===== config.mk =====
export PLATFORM = ihp-sg13g2
export DESIGN_NAME = spi_slave_rx
export DESIGN_NICKNAME = d
export VERILOG_FILES = /design/src/rtl/spi_slave_rx.sv
export SDC_FILE = /design/constraint.sdc
export NUM_CORES = 1
export LEC_CHECK = 0
export BUFFER_PORTS_ARGS = -buffer_cell sg13g2_buf_2
export CORE_UTILIZATION = 56
export DETAILED_ROUTE_END_ITERATION = 12
export PLACE_DENSITY_LB_ADDON = 0.2
export REMOVE_ABC_BUFFERS = 1
export SLEW_MARGIN = 30
export SYNTH_ARGS = -nofsm -noshare
export SYNTH_HDL_FRONTEND = slang
export SYNTH_SLANG_ARGS = --single-unit

===== constraint.sdc =====
create_clock -name clk -period 2.3 [get_ports clk]
set_input_delay 0.23 -clock clk [delete_from_list [all_inputs] [get_ports clk]]
set_output_delay 0.23 -clock clk [all_outputs]
set_load 0.005 [all_outputs]

===== src/rtl/spi_slave_rx.sv =====
// ============================================================================
//  Module      : spi_slave_rx
//  Description : SPI slave endpoint. Oversamples SCLK/MOSI/LOAD in the clk
//                domain, deserialises each M-bit MSB-first frame into a
//                parallel word with a one-cycle valid pulse, flags frames
//                whose bit count differs from M, and returns a word on MISO.
//  Revision    : 1.0 - initial release
// ----------------------------------------------------------------------------
//  Parameters
//    M            frame width in bits (2..255)
//    SYNC_STAGES  synchroniser depth for SCLK/MOSI/LOAD (>=2)
//  Ports
//    clk        system clock, rising edge
//    clr        asynchronous active-high reset
//    SCLK       serial clock from master (asynchronous)
//    MOSI       serial data from master
//    LOAD       frame strobe: high = idle, low = frame active
//    MISO       serial data to master
//    tx_dat     word returned on MISO in the next frame
//    tx_wr      one-cycle write strobe for tx_dat
//    tx_busy    high while a frame is active
//    rx_dat     last correctly received word
//    rx_valid   one-cycle pulse: rx_dat updated
//    frame_err  one-cycle pulse: frame ended with bit count != M
//    bit_cnt    bits received in the current frame (saturates at M+1)
//  Build option
//    SPI_SLV_ECHO_EN  when defined, a frame start with no tx_wr since the
//                     previous frame start returns the last good rx word.
// ============================================================================
`default_nettype none

module spi_slave_rx #(
    parameter int M           = 16,
    parameter int SYNC_STAGES = 2
) (
    input  logic         clk,
    input  logic         clr,
    input  logic         SCLK,
    input  logic         MOSI,
    input  logic         LOAD,
    output logic         MISO,
    input  logic [M-1:0] tx_dat,
    input  logic         tx_wr,
    output logic         tx_busy,
    output logic [M-1:0] rx_dat,
    output logic         rx_valid,
    output logic         frame_err,
    output logic [7:0]   bit_cnt
);

    // Counter is one bit wider than the port so that M+1 stays representable
    // when M = 255; the port value clamps at 255 in that corner.
    localparam logic [8:0] CNT_SAT = 9'(M + 1);
    localparam logic [8:0] CNT_M   = 9'(M);

    typedef enum logic [1:0] {
        WAIT_IDLE = 2'd0,
        IDLE      = 2'd1,
        SHIFT     = 2'd2,
        DONE      = 2'd3
    } state_t;

    state_t r_state;
    state_t w_state_nxt;

    // ------------------------------------------------------------------
    // Input synchronisers plus one edge-detect flop for SCLK and LOAD.
    // MOSI goes through the same depth so it stays aligned with SCLK.
    // ------------------------------------------------------------------
    logic [SYNC_STAGES-1:0] r_sclk_sync;
    logic [SYNC_STAGES-1:0] r_mosi_sync;
    logic [SYNC_STAGES-1:0] r_load_sync;
    logic                   r_sclk_d;
    logic                   r_load_d;

    always_ff @(posedge clk or posedge clr) begin
        if (clr) begin
            r_sclk_sync <= '0;
            r_mosi_sync <= '0;
            r_load_sync <= '0;
            r_sclk_d    <= 1'b0;
            r_load_d    <= 1'b0;
        end else begin
            r_sclk_sync <= {r_sclk_sync[SYNC_STAGES-2:0], SCLK};
            r_mosi_sync <= {r_mosi_sync[SYNC_STAGES-2:0], MOSI};
            r_load_sync <= {r_load_sync[SYNC_STAGES-2:0], LOAD};
            r_sclk_d    <= r_sclk_sync[SYNC_STAGES-1];
            r_load_d    <= r_load_sync[SYNC_STAGES-1];
        end
    end

    logic w_sclk;
    logic w_mosi;
    logic w_load;
    logic w_sclk_rise;
    logic w_sclk_fall;
    logic w_load_rise;
    logic w_load_fall;

    assign w_sclk      = r_sclk_sync[SYNC_STAGES-1];
    assign w_mosi      = r_mosi_sync[SYNC_STAGES-1];
    assign w_load      = r_load_sync[SYNC_STAGES-1];
    assign w_sclk_rise =  w_sclk & ~r_sclk_d;
    assign w_sclk_fall = ~w_sclk &  r_sclk_d;
    assign w_load_rise =  w_load & ~r_load_d;
    assign w_load_fall = ~w_load &  r_load_d;

    // ------------------------------------------------------------------
    // Datapath registers
    // ------------------------------------------------------------------
    logic [M-1:0] r_tx_hold;
    logic [M-1:0] r_tx_sr;
    logic [M-1:0] r_rx_sr;
    logic [M-1:0] r_rx_dat;
    logic         r_rx_valid;
    logic         r_frame_err;
    logic [8:0]   r_cnt;

    logic         w_start;
    logic [M-1:0] w_tx_load;

    assign w_start = (r_state == IDLE) && w_load_fall;

`ifdef SPI_SLV_ECHO_EN
    // Tracks whether tx_wr was seen since the last frame start. A write in
    // the start cycle itself counts towards the following frame.
    logic r_wr_pend;

    always_ff @(posedge clk or posedge clr) begin
        if (clr) begin
            r_wr_pend <= 1'b0;
        end else if (w_start) begin
            r_wr_pend <= tx_wr;
        end else if (tx_wr) begin
            r_wr_pend <= 1'b1;
        end
    end

    assign w_tx_load = r_wr_pend ? r_tx_hold : r_rx_dat;
`else
    assign w_tx_load = r_tx_hold;
`endif

    // ------------------------------------------------------------------
    // FSM state register
    // ------------------------------------------------------------------
    always_ff @(posedge clk or posedge clr) begin
        if (clr) begin
            r_state <= WAIT_IDLE;
        end else begin
            r_state <= w_state_nxt;
        end
    end

    // ------------------------------------------------------------------
    // FSM next state and combinational outputs
    // ------------------------------------------------------------------
    always_comb begin
        w_state_nxt = r_state;
        tx_busy     = 1'b0;
        MISO        = 1'b0;
        case (r_state)
            // Wait for the line to be idle so a frame already running when
            // reset was released is never partially captured.
            WAIT_IDLE: begin
                if (w_load) begin
                    w_state_nxt = IDLE;
                end
            end
            IDLE: begin
                if (w_load_fall) begin
                    w_state_nxt = SHIFT;
                end
            end
            SHIFT: begin
                tx_busy = 1'b1;
                MISO    = r_tx_sr[M-1];
                if (w_load_rise) begin
                    w_state_nxt = DONE;
                end
            end
            DONE: begin
                tx_busy     = 1'b1;
                w_state_nxt = IDLE;
            end
            default: begin
                w_state_nxt = WAIT_IDLE;
            end
        endcase
    end

    // ------------------------------------------------------------------
    // Shift registers, bit counter and result registers
    // ------------------------------------------------------------------
    always_ff @(posedge clk or posedge clr) begin
        if (clr) begin
            r_tx_hold   <= '0;
            r_tx_sr     <= '0;
            r_rx_sr     <= '0;
            r_rx_dat    <= '0;
            r_rx_valid  <= 1'b0;
            r_frame_err <= 1'b0;
            r_cnt       <= '0;
        end else begin
            r_rx_valid  <= 1'b0;
            r_frame_err <= 1'b0;

            // Last write wins; the start cycle reads the previous value
            // because of non-blocking update ordering.
            if (tx_wr) begin
                r_tx_hold <= tx_dat;
            end

            if (w_start) begin
                r_cnt   <= '0;
                r_rx_sr <= '0;
                r_tx_sr <= w_tx_load;
            end

            if (r_state == SHIFT) begin
                if (w_sclk_rise) begin
                    r_rx_sr <= {r_rx_sr[M-2:0], w_mosi};
                    if (r_cnt != CNT_SAT) begin
                        r_cnt <= r_cnt + 9'd1;
                    end
                end
                if (w_sclk_fall) begin
                    r_tx_sr <= {r_tx_sr[M-2:0], 1'b0};
                end
            end

            if (r_state == DONE) begin
                if (r_cnt == CNT_M) begin
                    r_rx_dat   <= r_rx_sr;
                    r_rx_valid <= 1'b1;
                end else begin
                    r_frame_err <= 1'b1;
                end
            end
        end
    end

    assign rx_dat    = r_rx_dat;
    assign rx_valid  = r_rx_valid;
    assign frame_err = r_frame_err;
    assign bit_cnt   = r_cnt[8] ? 8'hFF : r_cnt[7:0];

endmodule

`default_nettype wire


===== ihp-sg13g2_excerpts/config.mk =====
# Excerpt of ihp-sg13g2/config.mk
# A value set with ?= is a default, which the design's own settings replace.
export DONT_USE_CELLS += \
sg13g2_lgcp_1 \
sg13g2_sighold \
sg13g2_slgcp_1 \
sg13g2_dfrbp_2
export MIN_ROUTING_LAYER    ?= Metal2
export MAX_ROUTING_LAYER    ?= Metal5

===== ihp-sg13g2_excerpts/tech.lef =====
# Excerpt of ihp-sg13g2/lef/sg13g2_tech.lef
LAYER Metal2
  TYPE ROUTING ;
  DIRECTION VERTICAL ;
  PITCH 0.48 ;
  WIDTH 0.20 ;
END Metal2
LAYER Metal3
  TYPE ROUTING ;
  DIRECTION HORIZONTAL ;
  PITCH 0.42 ;
  WIDTH 0.20 ;
END Metal3
LAYER Metal4
  TYPE ROUTING ;
  DIRECTION VERTICAL ;
  PITCH 0.48 ;
  WIDTH 0.20 ;
END Metal4
LAYER Metal5
  TYPE ROUTING ;
  DIRECTION HORIZONTAL ;
  PITCH 0.42 ;
  WIDTH 0.20 ;
END Metal5
# Excerpt of ihp-sg13g2/lef/sg13g2_stdcell.lef
SITE CoreSite
  CLASS CORE ;
  SIZE 0.48 BY 3.78 ;
END CoreSite

===== ihp-sg13g2_excerpts/setRC.tcl =====
# Excerpt of ihp-sg13g2/setRC.tcl
# Resistance in kohm and capacitance in pF, per um of wire. Final timing uses extracted values instead.
set_layer_rc -layer Metal2 -resistance 2.53519E-03 -capacitance 1.69121E-04
set_layer_rc -layer Metal3 -resistance 1.54329E-03 -capacitance 1.82832E-04
set_layer_rc -layer Metal4 -resistance 6.31424E-04 -capacitance 1.66454E-04
set_layer_rc -layer Metal5 -resistance 6.84051E-04 -capacitance 8.57431E-05
set_wire_rc -signal -resistance 2.07259E-03 -capacitance 1.73072E-04
set_wire_rc -clock -resistance 2.48603E-03 -capacitance 1.44812E-04

===== ihp-sg13g2_excerpts/cells.lib =====
/* Excerpt of the cell library that the flow read, with its values unchanged. Cells: for some kinds
   of gate, the type with the most instances after synthesis of the first run. It also covers part
   of the worst setup path after layout of the first run. Delay tables are given for some arcs of
   that path. The other tables are samples, cut to their first index points. Other cells, attributes
   and tables are omitted. */
/* ihp-sg13g2/lib/sg13g2_stdcell_typ_1p20V_25C.lib */
library (sg13g2_stdcell_typ_1p20V_25C) {
  delay_model : table_lookup;
  capacitive_load_unit (1,pf);
  leakage_power_unit : "1pW";
  time_unit : "1ns";
  voltage_unit : "1V";
  input_threshold_pct_fall : 50;
  input_threshold_pct_rise : 50;
  nom_temperature : 25;
  nom_voltage : 1.2;
  output_threshold_pct_fall : 50;
  output_threshold_pct_rise : 50;
  slew_lower_threshold_pct_fall : 20;
  slew_lower_threshold_pct_rise : 20;
  slew_upper_threshold_pct_fall : 80;
  slew_upper_threshold_pct_rise : 80;
  operating_conditions (sg13g2_stdcell_typ_1p20V_25C) {
    process : 1;
    temperature : 25;
    voltage : 1.2;
  }
  power_lut_template (POWER_7x7ds1) {
    variable_1 : input_transition_time;
    variable_2 : total_output_net_capacitance;
  }
  lu_table_template (TIMING_DELAY_7x7ds1) {
    variable_1 : input_net_transition;
    variable_2 : total_output_net_capacitance;
  }
  power_lut_template (passive_POWER_7x1ds1) {
    variable_1 : input_transition_time;
  }
  cell (sg13g2_a21oi_1) {
    area : 9.072;
    cell_leakage_power : 114.477;
    pin (Y) {
      direction : "output";
      function : "!((A1*A2)+B1)";
    }
    pin (A1) {
      direction : "input";
      capacitance : 0.00301392;
      rise_capacitance : 0.00298592;
      fall_capacitance : 0.00304192;
    }
    pin (A2) {
      direction : "input";
      capacitance : 0.00304949;
      rise_capacitance : 0.00309582;
      fall_capacitance : 0.00300316;
    }
    pin (B1) {
      direction : "input";
      capacitance : 0.00287829;
      rise_capacitance : 0.0029488;
      fall_capacitance : 0.00280779;
    }
  }
  cell (sg13g2_dfrbpq_1) {
    area : 48.9888;
    cell_leakage_power : 510.516;
    pin (Q) {
      direction : "output";
      function : "IQ";
    }
    pin (CLK) {
      direction : "input";
      capacitance : 0.00276968;
      rise_capacitance : 0.00296935;
      fall_capacitance : 0.00253673;
      internal_power () {
        rise_power (passive_POWER_7x1ds1) {
          index_1 ("0.0186, 0.0966");
          values ( \
            "0.0110468, 0.0106605" \
          );
        }
      }
    }
    pin (D) {
      direction : "input";
      capacitance : 0.00141962;
      rise_capacitance : 0.00140953;
      fall_capacitance : 0.00142972;
    }
    pin (RESET_B) {
      direction : "input";
      capacitance : 0.00508666;
      rise_capacitance : 0.00509659;
      fall_capacitance : 0.00507838;
    }
    ff (IQ,IQN) {
      clear : "RESET_B'";
      clocked_on : "CLK";
      next_state : "D";
    }
  }
  cell (sg13g2_mux2_1) {
    area : 18.144;
    cell_leakage_power : 246.339;
    pin (X) {
      direction : "output";
      function : "(!S*A0)+(S*A1)";
      internal_power () {
        related_pin : "S";
        rise_power (POWER_7x7ds1) {
          index_1 ("0.0186, 0.0966");
          index_2 ("0.001, 0.0234, 0.039");
          values ( \
            "0.00907677, 0.00945737, 0.00948487", \
            "0.00898543, 0.00934673, 0.00940513" \
          );
        }
      }
    }
    pin (A0) {
      direction : "input";
      capacitance : 0.00278055;
      rise_capacitance : 0.00282301;
      fall_capacitance : 0.00273808;
    }
    pin (A1) {
      direction : "input";
      capacitance : 0.00288461;
      rise_capacitance : 0.0029269;
      fall_capacitance : 0.00284232;
    }
    pin (S) {
      direction : "input";
      capacitance : 0.00505031;
      rise_capacitance : 0.00509659;
      fall_capacitance : 0.00500403;
    }
  }
  cell (sg13g2_nand2_1) {
    area : 7.2576;
    cell_leakage_power : 81.2456;
    pin (Y) {
      direction : "output";
      function : "!(A*B)";
    }
    pin (A) {
      direction : "input";
      capacitance : 0.00288593;
      rise_capacitance : 0.00292764;
      fall_capacitance : 0.00284422;
    }
    pin (B) {
      direction : "input";
      capacitance : 0.00297812;
      rise_capacitance : 0.00309603;
      fall_capacitance : 0.0028602;
    }
  }
  cell (sg13g2_nand4_1) {
    area : 10.8864;
    pin (Y) {
      direction : "output";
      function : "!(A*B*C*D)";
      timing () {
        related_pin : "C";
        timing_sense : negative_unate;
        timing_type : combinational;
        cell_fall (TIMING_DELAY_7x7ds1) {
          index_1 ("0.0186, 0.0966, 0.174, 0.3294, 0.6408, 1.263, 2.5074");
          index_2 ("0.001, 0.0234, 0.039, 0.0648, 0.108, 0.18, 0.3");
          values ( \
            "0.0791897, 0.257114, 0.379621, 0.581898, 0.920276, 1.48483, 2.42468", \
            "0.10484, 0.287102, 0.410026, 0.612881, 0.951772, 1.51633, 2.45636", \
            "0.122763, 0.31317, 0.436788, 0.639716, 0.978718, 1.5433, 2.48382", \
            "0.149237, 0.359991, 0.487556, 0.692292, 1.03187, 1.59691, 2.53813", \
            "0.184844, 0.43981, 0.57861, 0.793643, 1.13878, 1.70466, 2.64554", \
            "0.231357, 0.56474, 0.728882, 0.968928, 1.3381, 1.91894, 2.86522", \
            "0.305536, 0.750595, 0.96008, 1.24848, 1.67121, 2.30329, 3.28792" \
          );
        }
      }
    }
    pin (A) {
      direction : "input";
      capacitance : 0.00287103;
      rise_capacitance : 0.00290247;
      fall_capacitance : 0.00283958;
    }
    pin (B) {
      direction : "input";
      capacitance : 0.00301034;
      rise_capacitance : 0.00310698;
      fall_capacitance : 0.00291369;
    }
    pin (C) {
      direction : "input";
      capacitance : 0.00302907;
      rise_capacitance : 0.00313842;
      fall_capacitance : 0.00291972;
    }
    pin (D) {
      direction : "input";
      capacitance : 0.00299934;
      rise_capacitance : 0.00312127;
      fall_capacitance : 0.00287742;
    }
  }
  cell (sg13g2_nor4_2) {
    area : 21.7728;
    pin (Y) {
      direction : "output";
      function : "!(A+B+C+D)";
      timing () {
        related_pin : "A";
        timing_sense : negative_unate;
        timing_type : combinational;
        cell_rise (TIMING_DELAY_7x7ds1) {
          index_1 ("0.0186, 0.0966, 0.174, 0.3294, 0.6408, 1.263, 2.5074");
          index_2 ("0.001, 0.0468, 0.078, 0.1296, 0.216, 0.36, 0.6");
          values ( \
            "0.111204, 0.386114, 0.570494, 0.875226, 1.38517, 2.23498, 3.65122", \
            "0.13666, 0.41212, 0.597162, 0.9026, 1.41326, 2.26325, 3.67965", \
            "0.153314, 0.431654, 0.616906, 0.92241, 1.43355, 2.28362, 3.69974", \
            "0.175937, 0.465974, 0.651832, 0.95763, 1.47227, 2.31937, 3.73643", \
            "0.202236, 0.523651, 0.715443, 1.02435, 1.53574, 2.3867, 3.80406", \
            "0.226634, 0.61119, 0.819002, 1.14323, 1.66535, 2.51877, 3.93516", \
            "0.251214, 0.738489, 0.981652, 1.3404, 1.89618, 2.77534, 4.20275" \
          );
        }
      }
    }
    pin (A) {
      direction : "input";
      capacitance : 0.00575888;
      rise_capacitance : 0.00569235;
      fall_capacitance : 0.0058254;
    }
    pin (B) {
      direction : "input";
      capacitance : 0.00571716;
      rise_capacitance : 0.00569981;
      fall_capacitance : 0.0057345;
    }
    pin (C) {
      direction : "input";
      capacitance : 0.00567206;
      rise_capacitance : 0.00570015;
      fall_capacitance : 0.00564397;
    }
    pin (D) {
      direction : "input";
      capacitance : 0.00553397;
      rise_capacitance : 0.00571868;
      fall_capacitance : 0.00534926;
    }
  }
}

# --- After elaboration in Yosys (flattened, before gate mapping) ---
# Index checks and enable logic that the tools add are counted.
op_classes:
  n_addsub: 1
  mul: 0
  n_div: 0
  magnitude_cmp: 0
  n_eq_ne: 8
  shifts: 0
  mux: 21
  bitwise: 8
  reduce_logical: 5
ops:
  columns: ["op", "n"]
  rows:
  - ["16-bit two-way mux", 6]
  - ["9-bit two-way mux", 4]
  - ["9-bit by 1-bit adder with 9-bit output (second input constant)", 1]
  - ["9-bit by 5-bit equality test with 1-bit output (second input constant)", 1]
  - ["9-bit by 5-bit != test with 1-bit output (second input constant)", 1]
  - ["8-bit two-way mux", 1]
  - ["2-bit one-hot mux with 4 select lines", 1]
  - ["1-bit two-way mux", 6]
  - ["2-bit two-way mux", 3]
  - ["2-bit != test (second input constant)", 3]
  - ["1-bit bitwise AND", 4]
  - ["2-bit equality test (second input constant)", 2]
  - ["1-bit NOT", 4]
  - ["3-bit AND reduction", 1]
  - ["2-bit by 1-bit equality test with 1-bit output (second input constant)", 1]
  - ["2-bit zero test", 1]
  - ["2-bit AND reduction", 1]
  - ["2-bit OR reduction", 1]
  - ["1-bit logical AND", 1]
word_totals:
  reg_bits: 85
  latchBits: 0
  ram_bits: 0
  rom_bits: 0
  inputBits: 22
  out_inout_bits: 28
  elab_cells: 56
  n_memories: 0

# --- Logic depth before layout (Yosys ltp) ---
# Gate-level depths: netlist of the first run.
logic_depth:
  word_depth: 7
  mapped_depth: 6
  mapped_depth_nobuf: 4

# --- Least setup slack after synthesis of the first run ---
# Ideal clock, no wire load.
synth_path:
  path_kind: "register to register"
  from: "register r_cnt[1]"
  to: "register r_rx_dat[10], in the netlist rx_dat[10]"
  setup_time_ps: 122
  t_arrival_ps: 1143
  required_ps: 2178
  slack_ps: 1035
  stages_incl_launch_ff: 6
  path_buffers: 1
  period_less_slack_ps: 1265
  path_cell_list: "dfrbpq_1 -> nor4_2 -> nand4_1 -> nor3_2 -> buf_8 -> mux2_1"
synth_via:
  elab_chain_len: 2
synth_rtl:
  columns: ["element", "line", "text"]
  rows:
  - ["start: declaration", "117", "logic [8:0] r_cnt;"]
  - ["start signal: assignment", "224", "r_cnt <= r_cnt + 9'd1;"]
  - ["9-bit by 5-bit equality test with 1-bit output", "233", "if (r_cnt == CNT_M) begin"]
  - ["2-bit AND reduction (no source line)", null, null]
  - ["end signal: assignment", "234", "r_rx_dat <= r_rx_sr;"]
  - ["end: declaration", "114", "logic [M-1:0] r_rx_dat;"]
# Every way passes these cells.
# A chain may end at the register's enable or synchronous reset.

# --- Worst setup path after layout of the first run ---
layout_path:
  from: "register r_cnt[1]"
  to: "register r_rx_dat[0], in the netlist rx_dat[0]"
# Same word-level chain as after synthesis.

# --- Use of the excerpt's cells after synthesis of the first run ---
synth_cells_by_type:
  columns: ["lib_cell", "n", "total_area_um2"]
  rows:
  - ["dfrbpq_1", 85, 4164.0]
  - ["mux2_1", 60, 1088.6]
  - ["nand2_1", 41, 297.6]
  - ["a21oi_1", 21, 190.5]
  - ["nand4_1", 3, 32.7]
  - ["nor4_2", 1, 21.8]
  - ["types not in the excerpt (17)", 65, 649.6]
  - ["all cells", 276, 6444.7]

# --- Worst setup path after layout of the first run, arc by arc ---
# With extracted wires. A load is pins plus wire; the timer also models wire resistance, so a delay can differ from the table's value at that load.
layout_launch:
  path_kind: "register to register"
  launch_clk_at_ns: 0.3303
layout_arcs:
  columns: ["lib_cell", "arc", "edge_in_out", "input_wire_delay_ns", "input_transition_ns", "load_cap_pF", "arc_delay_ns"]
  rows:
  - ["dfrbpq_1", "CLK to Q", "rise to fall", 0.0000, 0.0338, 0.0238, 0.2172]
  - ["nor4_2", "A to Y", "fall to rise", 0.0004, 0.0789, 0.0045, 0.1522]
  - ["nand4_1", "C to Y", "rise to fall", 0.0000, 0.1046, 0.0144, 0.2161]
  - ["nor3_2", "B to Y", "fall to rise", 0.0002, 0.1913, 0.0422, 0.3073]
  - ["buf_1", "A to X", "rise to rise", 0.0006, 0.2988, 0.0482, 0.2649]
  - ["mux2_2", "S to X", "rise to fall", 0.0006, 0.2016, 0.0027, 0.2230]
layout_capture:
  t_arrival_ns: 1.7128
  required_ns: 2.5148
  slack_ns: 0.8020

==> flow_summary.toml, run 1 <==
[critical_path]
worst_path_dominant_cell_family = "simple AND/OR/NAND/NOR gates"
largest_fanout_on_the_critical_path = 8
crit_path_top_delay_cell = "nor3_2"
critPathKind = "reg2reg"
cp.required_ps = 2510
timing.critical_path.cells = "nor4_2 > nand4_1 > nor3_2 > buf_1 > mux2_2"
critical_path.n_buffers_inverters = 1
timing.critical_path.from_type = "register"
cp-end-kind = "register"
timing.critical_path.slowest_cell_delay_ps = 310
critPathArrivalTime_ps = 1710

[synth]
synth_cell_type_count = 23
ys_ff_latch = 85
synthesis.yosys.warnings = 1
synth.cell_area_um2 = 6440
synth-seq-area-share_pct = 64.6
synthesis.instances = 276
synth.avg_cell_area_um2 = 23.4

[global_routing]
global_route.usage.total_pct = 6.49
grt_pass1_vias = 2408
grt_overflow_total = 0
grt_antenna_before_repair = 0
maximum_number_of_pins_on_one_net_before_global_route_repair = 17
wire_length_of_the_first_global_routing_pass_um = 14500

[power_and_ir_drop]
vdd.ir_drop.worst_mv = 4.76
design_power_total_mw = 3.43
power_density_nw_per_um2 = 458
p_leak_nw = 288

[cells_and_area]
final_common_cell = "dfrbpq_1"
diodes = 0
final_net_count = 385
num-fill-cells = 523
area.growth.synth_to_final_pct = 16.2
post_route_cells_drive_above_1_share_pct = 20.7
layout_common_cells = "dfrbpq_1, mux2_1, buf_2"

[min_path]
worstHoldPathType = "in2reg"

[detailed_routing]
post_detailed_route_wirelength_per_cell_um = 23.6
post_drt_via_cell_ratio = 5.73
vias = 2131
wirelength_um = 8760
ant_nets = 0
post-route-drc-count = 0
first_iter_violations = 73
detail_route.first_pass.iterations = 4

[timing]
final_min_period_over_clock_period_pct = 65.1
clock-skew-final_ps = 2.07
worst-slew-pin-transition_ps = 341
report.final.setup_viol = 0
hold_violations = 0
grt_setup_unrepaired = "no"
finalCriticalPeriod_ps = 1500
setup_total_negative_slack_ps = 0
fanout_violations = 1
timing.final.max_slew_violations = 0
slew_headroom_pct = 86.4
fmax_mhz = 668

[die]
num_tap_cells = 0
design.core.area_um2 = 11300
die_area_um2 = 20200
chipWidth_um = 142
ios = 50
start_util_pct = 57.1
die_h_um = 142
core.rowCount = 28

[placed_design]
port_buffers = 49
gp_weighted_congestion = 0.483
place.detailed.hpwl_um = 6670

[cts]
cts_max_path_buffers = 2
clock_net_sink_count = 85
tritoncts.num_buffers = 17
post_cts.resized_instances = 0
cts_post_setup_buffers_inserted = 0
clock_tree.htree_level_count = 4
cts-root-buf = "buf_4"
clk_pin_slew_ps = 30
worstSkewPairLatency_ps = 330
tritoncts = "built"

[status]
status = "complete, but fails checks"
failing_checks = "max-fanout violations"

[run]
drv.max_cap_violation_count = 0
-- path summary, 6_finish.rpt --
| check | from | endpoint | slack [ps] | depth (start not counted) |
|---|---|---|---|---|
| worst min-delay path | tx_dat[6] | r_tx_hold[6] | 90 | 2 |
| worst max register to register | r_cnt[1] | rx_dat[0] | 800 | 5 |
| worst min register to register | r_load_sync[0] | r_load_sync[1] | 190 | 0 |
| min in group asynchronous | clr | rx_dat[7] | 190 | 2 |
| worst max-delay path | r_cnt[1] | rx_dat[0] | 800 | 5 |
| max in group asynchronous | clr | r_tx_sr[9] | 1500 | 5 |
-- synthesized netlist by cell type --
master | n | area share (%)
a21oi_1 | 21 | 3.0
and2_1 | 5 | 0.70
and3_1 | 1 | 0.20
buf_1 | 11 | 1.2
buf_8 | 1 | 0.37
dfrbpq_1 | 85 | 65
inv_1 | 7 | 0.59
mux2_1 | 60 | 17
mux2_2 | 8 | 2.5
nand2_1 | 41 | 4.6
nand2b_1 | 4 | 0.56
nand3_1 | 4 | 0.56
nand3b_1 | 1 | 0.20
nand4_1 | 3 | 0.51
nor2_1 | 8 | 0.90
nor2b_1 | 4 | 0.56
nor3_1 | 1 | 0.14
nor3_2 | 1 | 0.25
nor4_1 | 1 | 0.17
nor4_2 | 1 | 0.34
o21ai_1 | 3 | 0.42
or2_1 | 4 | 0.56
or2_2 | 1 | 0.17
-- worst register-to-register path, delay by kind of cell (launching register included) --
| family | cells | stage delay (ps) |
|---|---|---|
| simple gates | 3 | 680 |
| buf+inv | 1 | 270 |
| mux | 1 | 220 |
| flops | 1 | 220 |
-- sequential cells by signal, summed over array words and instances, names as in the netlist --
signal	count
r_cnt	9
r_load_sync	2
r_rx_sr	16
rx_valid	1
r_state	2
rx_dat	16
frame_err	1
r_sclk_sync	2
r_sclk_d	1
r_tx_hold	16
r_mosi_sync	2
r_tx_sr	16
r_load_d	1
-- routing by layer --
metal | vias up | GRT usage (%) | wire (um)
Metal1 | 1198 | - | -
Metal2 | 916 | 15.3 | 4540
Metal3 | 17 | 11.1 | 4150
Metal4 | 0 | 0 | 72
Metal5 | - | 0 | 0
-- per-stage QoR --
stage                     std cells  hold WS (ps)  setup WS [ps]  cell area, um^2  util (%)
after floorplan                 264           184            391             6340         -
after global placement          341           184            816             6990      62.0
after detailed placement        341           184            784             6990      62.0
after CTS                       372          69.9            781             7490      66.4
after global routing            372          51.9            677             7490      66.4
final                           372          85.2            802             7490      66.4
-- repair_timing --
item | CTS | global route
hold buffers | 3 | 0
endpoints found under the setup margin | 0 | 0
hold endpoints to repair | 3 | 0
-- layout make-up --
type | count | area (um^2) | area share [%]
repair buffers | 80 | 697 | 9.30
inverters | 7 | 38.1 | 0.509
clock inverters | 11 | 59.9 | 0.799
clock buffers | 17 | 392 | 5.23
multi-input cells | 172 | 2140 | 28.6
flip-flops and latches | 85 | 4160 | 55.6
-- power breakdown --
group / total, mW / internal, mW / switching [mW]
logic: 0.257 / 0.168 / 0.0885
registers: 2.27 / 2.21 / 0.0649
clock network: 0.898 / 0.538 / 0.359
total: 3.43 / 2.92 / 0.513
-- kinds of logic (layout without fill, tap and decap cells) --
family	Yosys count	in the layout	synth area share, %
flops	85	85	64.6
simple gates	80	80	10.4
mux	68	68	19.4
compound gates	24	24	3.38
buf+inv	19	115	2.20
No activity file was read; power rests on OpenSTA's default activity.
==> inputs of run 2 (changes only) <==
--- a/config.mk
+++ b/config.mk
@@ -5,8 +5,9 @@
 export SDC_FILE = /design/constraint.sdc
 export NUM_CORES = 1
 export LEC_CHECK = 0
+export ABC_AREA = 1
 export BUFFER_PORTS_ARGS = -buffer_cell sg13g2_buf_2
-export CORE_UTILIZATION = 56
+export CORE_UTILIZATION = 57
 export DETAILED_ROUTE_END_ITERATION = 12
 export PLACE_DENSITY_LB_ADDON = 0.2
 export REMOVE_ABC_BUFFERS = 1
==> constraint.sdc (replaced) <==
create_clock -name clk -period 1.4 [get_ports clk]
set_input_delay 0.14 -clock clk [delete_from_list [all_inputs] [get_ports clk]]
set_output_delay 0.14 -clock clk [all_outputs]
set_load 0.005 [all_outputs]
==> run 2 against run 1 <==
  * The flow still finishes with violations (max-fanout violations)
  * Largest cell class unchanged
  * Count of clock-buffer cells in the layout stayed put
  * Wire length is 15% higher
  * Clock power is 66% higher
  * Largest power group unchanged
  * Core utilization is 3.6 points higher
  * Cell count is 28% higher
==> flow_summary.toml, run 2 <==
[cells_and_area]
post_route_cells_drive_above_1_share_pct = 22.6
final_net_count = 490
multi_input_comb_area_um2 = 2170
seq_area_um2 = 4160
layout_common_cells = "nand2_1, dfrbpq_1, buf_2"
final_common_cell = "nand2_1"
fin_util_pct = 70.0
num-fill-cells = 521
diodes = 0
area.growth.synth_to_final_pct = 19.7

[synth]
synth.cells.most_frequent = "nand2_1, dfrbpq_1, a21oi_1, nand2_2, inv_1"
proportion_of_netlist_area_held_by_the_largest_area_contributor_pct = 62.6
synthesized_area_fraction_occupied_by_ao_oa_aoi_and_oai_cells_pct = 7.74
synth.area.top_cells = "dfrbpq_1, nand2_1, a21oi_1"
post-synth-top-count-cell = "nand2_1"
yosys.area_share.xor_xnor_pct = 0.218
synth_cell_type_count = 25
synthesis.yosys.warnings = 1
synth_flop_cell = "dfrbpq_1"
synth_comb_area_leader = "simple AND/OR/NAND/NOR gates"
synth-seq-area-share_pct = 62.6
yosys-mux-area-fraction_pct = 4.36
synth_simple_gate_area_share_pct = 20.3
synth.cell_area_um2 = 6660
yosys.area.top_type = "dfrbpq_1"
ys_ff_latch = 85
synth.avg_cell_area_um2 = 18.5
synthesis.instances = 359

[cts]
clock_net_sink_count = 85
cts_max_path_buffers = 2
clk_pin_slew_ps = 30
cts_post_setup_buffers_inserted = 0
cts-root-buf = "buf_4"
tritoncts = "built"
tritoncts.num_buffers = 17
post_cts.resized_instances = 0
cts_hold_buf = 19
clock_tree.htree_level_count = 4
worstSkewPairLatency_ps = 330

[min_path]
worstHoldPathType = "in2reg"
holdCritStartpoint = "tx_wr"

[timing]
worst-slew-pin-transition_ps = 260
clock-skew-final_ps = 2.88
finalCriticalPeriod_ps = 1150
timing.final.max_slew_violations = 0
final_critical_path_setup_slack_ps = 249
hold_violations = 0
final_min_period_over_clock_period_pct = 82.2
grt_setup_unrepaired = "no"
setup_total_negative_slack_ps = 0
report.final.setup_viol = 0
fmax_mhz = 869
slew_headroom_pct = 89.6
fanout_violations = 1

[critical_path]
cp.required_ps = 1610
cp-end-kind = "register"
worst_path_dominant_cell_family = "buffers and inverters"
largest_fanout_on_the_critical_path = 8
critical_path.n_buffers_inverters = 3
worst_path_most_repeated_cell = "buf_2"
critPathArrivalTime_ps = 1360
timing.critical_path.slowest_cell_delay_ps = 220
crit_path_top_delay_cell = "dfrbpq_1"
timing.critical_path.from = "r_state[1]"
reg2reg_from = "r_state[1]"
critPathKind = "reg2reg"
timing.critical_path.from_type = "register"
timing.critical_path.cells = "nand2_2 > nor2_2 > inv_1 > buf_2 > buf_2 > o21ai_1 > a21oi_1"

[detailed_routing]
vias = 2626
wl_metal3_um = 4350
metal2_length_um = 5590
metal4WireLength_um = 136
ant_nets = 0
wirelength_um = 10100
post_drt_via_cell_ratio = 5.51
post-route-drc-count = 0
post_detailed_route_wirelength_per_cell_um = 21.1
detail_route.first_pass.iterations = 4
first_iter_violations = 106

[placed_design]
port_buffers = 49
place.detailed.hpwl_um = 7370
detailedPlace.worstSlack_ps = 255
gp_weighted_congestion = 0.485

[die]
ios = 50
start_util_pct = 58.5
num_tap_cells = 0
chipWidth_um = 143
die_area_um2 = 20500
design.core.area_um2 = 11400
core.rowCount = 28
die_h_um = 143

[status]
failing_checks = "max-fanout violations"
status = "complete, but fails checks"

[global_routing]
grt_overflow_total = 0
maximum_number_of_pins_on_one_net_before_global_route_repair = 17
global_route.usage.total_pct = 7.21
wire_length_of_the_first_global_routing_pass_um = 16600
grt_antenna_before_repair = 0
grt_pass1_vias = 2740

[power_and_ir_drop]
vdd.ir_drop.worst_mv = 7.72
design_power_total_mw = 5.72
p_leak_nw = 270
power_density_nw_per_um2 = 718

[run]
drv.max_cap_violation_count = 0
-- run 2: changes by cell type in the layout (fill, tap and decap cells not counted), sizes merged, moves of 5 or more --
| cell | before | now |
|---|---|---|
| nand2 | 41 | 118 |
| mux2 | 68 | 16 |
| inv | 18 | 36 |
| a21oi | 21 | 38 |
| dlygate4sd3 | 3 | 19 |
| o21ai | 3 | 17 |
| nor2b | 4 | 16 |
| buf | 94 | 102 |
| nor2 | 8 | 16 |
| or2 | 5 | 0 |
-- run 2: report_power, final --
part / switching, mW / total [mW] / internal (mW)
registers: 0.114 / 3.79 / 3.68
logic: 0.197 / 0.441 / 0.244
clock network: 0.602 / 1.49 / 0.884
total: 0.913 / 5.72 / 4.81
-- run 2: kinds of logic after synthesis --
logic type | count (synthesis)
AOI/OAI and AO/OA | 56
DFF | 85
xor gates and xnor gates | 1
muxes | 16
and+or+nand+nor | 162
buffers and inverters | 39
-- run 2: routing by layer --
layer   up-vias  share of wire [%]  global-route usage, %
Metal5        -                  0                      0
Metal4        0                1.4                      0
Metal3       26                 43                   11.3
Metal2     1159                 55                   18.3
Metal1     1441                  -                      -
-- run 2: worst paths after layout --
check                                 end  slack, ps  depth (start not counted)
min in group asynchronous   r_tx_hold[14]        250                          3
hold reg to reg            r_mosi_sync[1]        190                          0
setup reg to reg              r_rx_sr[10]        250                          7
max in group asynchronous      r_rx_sr[4]        840                          4
setup / recovery              r_rx_sr[10]        250                          7
hold / removal              r_tx_hold[11]         70                          2
-- run 2: per-stage QoR --
step | hold slack (ps) | area (um^2) | cells
final | 67.6 | 7970 | 477
after global routing | 39.3 | 7970 | 477
after CTS | 57.7 | 7970 | 477
after detailed placement | 185 | 7200 | 430
after global placement | 184 | 7200 | 430
after floorplan | 172 | 6490 | 345
-- run 2: layout make-up --
class	instances	share of cell area [%]
Sequential cell	85	52.3
Multi-Input combinational cell	235	27.2
Timing Repair Buffer	104	12.8
Clock buffer	17	4.92
Inverter	25	2.00
Clock inverter	11	0.752
